### src/rtl/alu_seq.sv
// Sequencer that drives an external ALU through SETUP/EXEC/READ/DONE and captures its result.
// Optional SQRT support (op 4'b1111) is enabled by defining ALU_SEQ_SQRT_EN.
module alu_seq (
   input  logic       clk,
   input  logic       rst,
   input  logic       req,
   input  logic [3:0] op,
   input  logic [7:0] a_val,
   input  logic [7:0] b_val,
   output logic [7:0] alu_a,
   output logic [7:0] alu_b,
   output logic [3:0] alu_mode,
   output logic       alu_ee,
   output logic       alu_eo,
   input  logic [7:0] alu_bus,
   input  logic       alu_carry,
   output logic [7:0] result,
   output logic       flag_z,
   output logic       flag_c,
   output logic       busy,
   output logic       ack,
   output logic       err
);

   localparam logic [2:0] ST_IDLE  = 3'd0;
   localparam logic [2:0] ST_SETUP = 3'd1;
   localparam logic [2:0] ST_EXEC  = 3'd2;
   localparam logic [2:0] ST_READ  = 3'd3;
   localparam logic [2:0] ST_DONE  = 3'd4;

   localparam logic [3:0] OP_SQRT = 4'b1111;

   logic [2:0] state_reg, state_next;
   logic [7:0] alu_a_reg, alu_b_reg;
   logic [3:0] alu_mode_reg;
   logic       alu_ee_reg, alu_eo_reg;
   logic [7:0] result_reg;
   logic       flag_z_reg, flag_c_reg;
   logic       busy_reg, ack_reg, err_reg;
   logic       op_reject;
   logic       accept, reject;

`ifdef ALU_SEQ_SQRT_EN
   assign op_reject = 1'b0;
`else
   assign op_reject = (op == OP_SQRT);
`endif

   assign accept = (state_reg == ST_IDLE) && req && !op_reject;
   assign reject = (state_reg == ST_IDLE) && req && op_reject;

   always_comb begin
      state_next = state_reg;
      case (state_reg)
         ST_IDLE: begin
            if (accept)
               state_next = ST_SETUP;
            else if (reject)
               state_next = ST_DONE;
         end
         ST_SETUP: state_next = ST_EXEC;
         ST_EXEC:  state_next = ST_READ;
         ST_READ:  state_next = ST_DONE;
         ST_DONE:  state_next = ST_IDLE;
         default:  state_next = ST_IDLE;
      endcase
   end

   // Strobes are registered from the next state so they line up exactly with the state they belong to.
   always_ff @(posedge clk or posedge rst) begin
      if (rst) begin
         state_reg  <= ST_IDLE;
         alu_ee_reg <= 1'b0;
         alu_eo_reg <= 1'b0;
         busy_reg   <= 1'b0;
         ack_reg    <= 1'b0;
         err_reg    <= 1'b0;
      end else begin
         state_reg  <= state_next;
         alu_ee_reg <= (state_next == ST_EXEC);
         alu_eo_reg <= (state_next == ST_READ);
         busy_reg   <= (state_next != ST_IDLE);
         ack_reg    <= (state_next == ST_DONE);
         err_reg    <= reject;
      end
   end

   always_ff @(posedge clk or posedge rst) begin
      if (rst) begin
         alu_a_reg    <= 8'h00;
         alu_b_reg    <= 8'h00;
         alu_mode_reg <= 4'h0;
      end else if (accept) begin
         alu_a_reg    <= a_val;
         alu_b_reg    <= b_val;
         alu_mode_reg <= op;
      end
   end

   // Zero is derived from the sampled bus; the ALU's own zero flag is one evaluation stale.
   always_ff @(posedge clk or posedge rst) begin
      if (rst) begin
         result_reg <= 8'h00;
         flag_z_reg <= 1'b0;
         flag_c_reg <= 1'b0;
      end else if (state_reg == ST_READ) begin
         result_reg <= alu_bus;
         flag_z_reg <= (alu_bus == 8'h00);
         flag_c_reg <= alu_carry;
      end
   end

   assign alu_a    = alu_a_reg;
   assign alu_b    = alu_b_reg;
   assign alu_mode = alu_mode_reg;
   assign alu_ee   = alu_ee_reg;
   assign alu_eo   = alu_eo_reg;
   assign result   = result_reg;
   assign flag_z   = flag_z_reg;
   assign flag_c   = flag_c_reg;
   assign busy     = busy_reg;
   assign ack      = ack_reg;
   assign err      = err_reg;

endmodule
### config.mk
export PLATFORM = asap7
export DESIGN_NAME = alu_seq
export DESIGN_NICKNAME = d
export VERILOG_FILES = /design/src/rtl/alu_seq.sv
export SDC_FILE = /design/constraint.sdc
export NUM_CORES = 1
export LEC_CHECK = 0
export ABC_AREA = 1
export BUFFER_PORTS_ARGS = -buffer_cell BUFx4_ASAP7_75t_R
export CAP_MARGIN = 40
export CELL_PAD_IN_SITES_DETAIL_PLACEMENT = 0
export CELL_PAD_IN_SITES_GLOBAL_PLACEMENT = 2
export CORE_MARGIN = 2
export CORE_UTILIZATION = 35
export CORNER = BC
export DETAILED_ROUTE_END_ITERATION = 8
export GPL_ROUTABILITY_DRIVEN = 0
export GPL_TIMING_DRIVEN = 0
export PLACE_DENSITY_LB_ADDON = 0.05
export SYNTH_ARGS = -nofsm -noshare
export SYNTH_HDL_FRONTEND = slang
export SYNTH_SLANG_ARGS = --single-unit
### constraint.sdc
# times in ps, capacitances in fF
create_clock -name clk -period 390 [get_ports clk]
set_input_delay 117 -clock clk [delete_from_list [all_inputs] [get_ports clk]]
set_output_delay 117 -clock clk [all_outputs]
set_load 1 [all_outputs]
==> results of run 1 <==
-- area by class of cell --
cell class,instances,share of cell area (%)
Tie cell,37,3.906
Multi-Input combinational cell,101,30.72
Buffer,8,3.026
Sequential cell,37,33.85
Clock buffer,8,2.287
Tap cell,66,4.645
Timing Repair Buffer,68,17.24
Inverter,40,4.328
-- where the power goes --
part	switching (mW)	total (mW)	internal [mW]	leakage, nW
registers	0.0377	0.274	0.236	4.29
clock network	0.0459	0.103	0.0575	0.750
logic	0.195	0.423	0.228	16.7
-- Yosys cell counts --
cell / count
DFFASRHQNx1: 37
INVx3: 1
BUFx3: 1
NAND2x1: 23
AO21x2: 1
BUFx12f: 3
OAI21x1: 18
NAND2x2: 11
NAND3x2: 8
BUFx2: 2
AND2x2: 4
NAND3x1: 8
NOR2x2: 2
OA31x2: 1
BUFx4f: 2
INVx2: 1
OR2x2: 1
TIEHIx1: 1
AOI21x1: 4
INVx1: 38
OA21x2: 9
AND3x1: 1
NOR2x1: 10
-- worst max-delay path, cell delays in order, from the launching register on --
cell and delay [ps]:
DFFASRHQNx1 60, INVx1 11, BUFx4 19
-- routing by layer --
layer	up-vias	global-route usage (%)	part of all wire, %
M3	98	8.350	46
M5	0	1.482	5.8
M1	740	-	-
M7	-	0	0
M4	39	2.561	10
M6	0	0	0
M2	960	8.835	38
-- worst max path at each step --
stage / start / to
6_report: ack / ack
3_3_place_gp: op[0] / alu_b[5]
2_1_floorplan: op[0] / alu_a[7]
3_5_place_dp: op[0] / alu_b[5]
4_1_cts: ack / ack
5_1_grt: ack / ack
-- per-stage QoR --
step                      total power [mW]  instance area [µm²]  hold slack [ps]
after CTS                           0.8135                41.44            39.81
after global placement              0.7080                40.08            39.22
after floorplan                     0.5566                31.42            38.03
final                               0.8001                41.44            39.57
after detailed placement            0.7106                40.49            39.35
after global routing                0.8358                41.44            41.54
-- kinds of logic (layout without fill, tap and decap cells) --
family	Yosys count	after routing	share of synthesized area [%]
compound gates	33	33	12.75
other cells	1	37	0.1466
simple gates	68	68	29.90
buf+inv	48	124	10.21
flops	37	37	47.00
==> summary.md, run 1 <==
| Metric | Value |
|---|---|
| Status | `complete, no violations` |
| CP Data Arrival Time | `128 ps` |
| DIE HEIGHT | `13.23 µm` |
| M4 WL | `61 µm` |
| Synthesized area per cell | `0.1596 µm²` |
| Top fanout value on the critical path | `5` |
| WHS Path Cells | `1` |
| Fmax | `4088 MHz` |
| Crit start category | `flip-flop` |
| Synth warn | `1` |
| Fill count | `462` |
| HPWL Detailed | `494.6 µm` |
| Synth area leaders | `DFFASRHQNx1, NAND3x2, OAI21x1` |
| Cells after DPL | `357` |
| Largest net degree at the start of global routing | `21` |
| Fin nets | `330` |
| Critical Path End Type | `output pin` |
| Ant diodes | `0` |
| Post-Place Worst Slack | `141.5 ps` |
| Sink Count | `37` |
| Vias in the first global route | `1837` |
| Area Overhead vs Synth | `38.84%` |
| Post-CTS sizing | `0` |
| Routed WL | `601 µm` |
| Syn Std Cell Area | `29.85 µm²` |
| Most frequent cells in the layout | `BUFx4, INVx1, DFFASRHQNx1, TIEHIx1, NAND2x1` |
| Final setup TNS | `0 ps` |
| Vias per cell | `5.033` |
| Cells after synthesis | `187` |
| Clk Latency, worst-skew pair | `37 ps` |
| Drt pass-1 iters | `2` |
| Top-area cell type share of the netlist area | `47.00%` |
| Sequential area share after synthesis | `47.00%` |
| Iter 0 DRT Violations | `26` |
| Final setup vio count | `0` |
| Min Tclk post-route | `244.6 ps` |
| PD cells | `19310 nW/µm²` |
| Cts bufs inserted | `5` |
| Period utilization | `62.73%` |
| Hold-fix buffers, CTS | `0` |
| Total gr overflow | `0` |
| Vias post-DR | `1837` |
| Hold_sp | `alu_mode[2]` |
| Worst vdd ir | `0.004253 V` |
| FF+latch count, synth | `37` |
| M2 WL | `228 µm` |
| Post-route ant nets | `0` |
| CTS clock-pin slew for the worst setup and hold paths | `24 ps` |
| Worst hold path endpoint | `alu_mode[2]` |
| Worst hold-check path type | `reg2reg` |
| Max clock buf depth | `2` |
| PnR worst setup slack | `145.4 ps` |
| PortBufs | `66` |
| Post-synth cell types | `23` |
| Max Cap Viol | `0` |
| Per-cell routed wire length | `1.647 µm` |
| Chip Width | `13.23 µm` |
| Worst EP required | `273 ps` |
| Depth of the most critical reg-to-reg path | `6` |
| First-pass GRT wire length | `978 µm` |
| FP Rows | `33` |
| Post-CTS Setup Inserts | `0` |
| Reg-to-reg setup timing slack | `221 ps` |
| Slew HR | `81.24%` |
| Lkg Pwr | `21.69 nW` |
| Final core utilization | `50.66%` |
| Final Skew | `2.864 ps` |
| Overall Global Routing Usage | `4.327%` |
| Num ports | `67` |
| Reg2reg start | `state_reg[0]` |
| Register area | `14.03 µm²` |
| Multi-input gate area | `12.73 µm²` |
| M3 wire len | `276 µm` |
| Share of cells above drive strength 1 | `41.14%` |
| Core area | `81.79 µm²` |
| Biggest area consumer among synthesized cells | `DFFASRHQNx1` |
| RSZ-0062 raised after global routing | `no` |
| Slew @ Worst Pin | `60.05 ps` |
| Effective utilization at floorplan | `36.49%` |
| Htree depth | `2` |
| Final Hold Viols | `0` |
| DRC violation count after routing | `0` |
| Post-route insts no fill | `365` |
| Max Slew Vio Count | `0` |
| Critical path class | `reg2out` |
| Most common cell after layout, fill and taps aside | `BUFx4` |
| Root Driver | `BUFx2` |
| Reg2reg end | `alu_a[7]` |
| CTS tree | `built` |
| Die Footprint | `175.1 µm²` |
Note: power is estimated with default switching activity, not from simulation.
==> inputs of run 2 (changes only) <==
- CORE_UTILIZATION: 35 -> 31
- clock period: 390 -> 205 ps (I/O delays scaled with it)
==> run 2 against run 1 <==
Combinational power up 91%. Wire length up 1.5%. Count of clock-buffer cells in the layout down 1. Via count up 0.11%. Critical endpoint unchanged.
==> summary.md, run 2 (same netlist as run 1, synthesis figures left out) <==
| Metric | Value |
|---|---|
| Drt pass-1 iters | `2` |
| CTS tree | `built` |
| Most common cell after layout, fill and taps aside | `BUFx4` |
| Cts bufs inserted | `5` |
| Critical Path End Type | `output pin` |
| Worst vdd ir | `0.009851 V` |
| Chip Width | `13.81 µm` |
| Per-cell routed wire length | `1.653 µm` |
| Slew @ Worst Pin | `59.94 ps` |
| DIE HEIGHT | `13.81 µm` |
| Core area | `91.85 µm²` |
| First-pass GRT wire length | `987 µm` |
| CTS clock-pin slew for the worst setup and hold paths | `29 ps` |
| Total gr overflow | `0` |
| Fill count | `496` |
| Post-route insts no fill | `369` |
| CP Data Arrival Time | `131 ps` |
| CP bufs+invs | `2` |
| Period utilization | `94.03%` |
| Max Slew Vio Count | `0` |
| Cells along the critical path | `INVx1, BUFx4` |
| Most frequent cells in the layout | `BUFx4, INVx1, DFFASRHQNx1, TIEHIx1, NAND2x1` |
| Overall Global Routing Usage | `4.063%` |
| RSZ-0062 raised after global routing | `no` |
| Final setup vio count | `0` |
| Final Hold Viols | `0` |
| Routed WL | `610 µm` |
| Worst hold-check path type | `in2async` |
| Critical path class | `reg2out` |
| Share of cells above drive strength 1 | `41.14%` |
| Htree depth | `2` |
| Vias per cell | `4.984` |
| Hold-fix buffers, CTS | `0` |
| Status | `complete, no violations` |
| Ant diodes | `0` |
| CP peak stage delay | `61 ps` |
| Post-Place Worst Slack | `14.23 ps` |
| Cells after DPL | `361` |
| Max Cap Viol | `0` |
| Lkg Pwr | `21.68 nW` |
| Final Skew | `4.611 ps` |
| Vias post-DR | `1839` |
| Post-CTS Setup Inserts | `0` |
| Num ports | `67` |
| Crit start category | `flip-flop` |
| Min Tclk post-route | `192.8 ps` |
| Vias in the first global route | `1887` |
| Effective utilization at floorplan | `32.49%` |
| Iter 0 DRT Violations | `36` |
| HPWL Detailed | `492.9 µm` |
| Area Overhead vs Synth | `39.13%` |
| PnR worst setup slack | `12.23 ps` |
| Post-route ant nets | `0` |
| Fmax | `5188 MHz` |
| Final setup TNS | `0 ps` |
| PD cells | `36780 nW/µm²` |
| Max clock buf depth | `2` |
| Largest net degree at the start of global routing | `20` |
| Clk Latency, worst-skew pair | `40 ps` |
| Sink Count | `37` |
| Die Footprint | `190.7 µm²` |
| CP delay by family, top | `flip-flops` |
| Slowest-stage cell, CP | `DFFASRHQNx1` |
| Fin nets | `330` |
| DRC violation count after routing | `0` |
| PortBufs | `66` |
| Worst EP required | `144 ps` |
| Tot Pwr | `1.527 mW` |
| Top fanout value on the critical path | `5` |
| FP Rows | `35` |
| Root Driver | `BUFx2` |
| Post-CTS sizing | `0` |
| Slew HR | `81.27%` |
-- run 2: changes by cell type in the layout (fill, tap and decap cells not counted), sizes merged --
cell,previous run,this run
BUF,84,83
INV,40,41
-- run 2: area by class of cell --
type,instances,area (µm²),area share [%]
Multi-Input combinational cell,101,12.73,30.65
Inverter,40,1.793,4.319
Tap cell,70,2.041,4.916
Timing Repair Buffer,68,7.144,17.21
Buffer,8,1.254,3.020
Tie cell,37,1.618,3.897
Clock buffer,7,0.8311,2.001
Sequential cell,37,14.03,33.78
Clock inverter,1,0.08748,0.2107
-- run 2: per-stage QoR --
step           hold WS (ps)  area [µm²]  utilization [%]
2_1_floorplan         38.03       31.42                -
3_3_place_gp          39.42       40.20            43.76
3_5_place_dp          39.51       40.61            44.21
4_1_cts               32.12       41.52            45.21
5_1_grt               30.69       41.52            45.21
6_report              32.41       41.52            45.21
-- run 2: worst paths after layout --
| path | end | slack, ps | from | cells past startpoint |
|---|---|---|---|---|
| setup / recovery | ack | 12 | ack | 2 |
| hold / removal | alu_ee | 32 | rst | 2 |
| setup reg to reg | alu_b[0] | 34 | ack | 6 |
| hold reg to reg | alu_mode[1] | 39 | alu_mode[1] | 1 |
| max in group asynchronous | alu_b[2] | 106 | rst | 4 |
| min in group clk | flag_c | 38 | alu_carry | 2 |
-- run 2: per-layer routing --
metal  wire length [µm]  GRT usage, %  vias up  part of all wire [%]
M2                  229         8.202      966                    38
M5                   31         1.461        0                   5.1
M3                  271         7.415       95                    44
M4                   77         3.020       37                    13
M1                    -             -      741                     -
M6                    0             0        0                     0
M7                    0             0        -                     0
-- run 2: report_power, final --
| group | total [mW] | internal, mW | switching, mW |
|---|---|---|---|
| Sequential | 0.521 | 0.449 | 0.0718 |
| Combinational | 0.807 | 0.434 | 0.373 |
| Clock | 0.199 | 0.102 | 0.0969 |
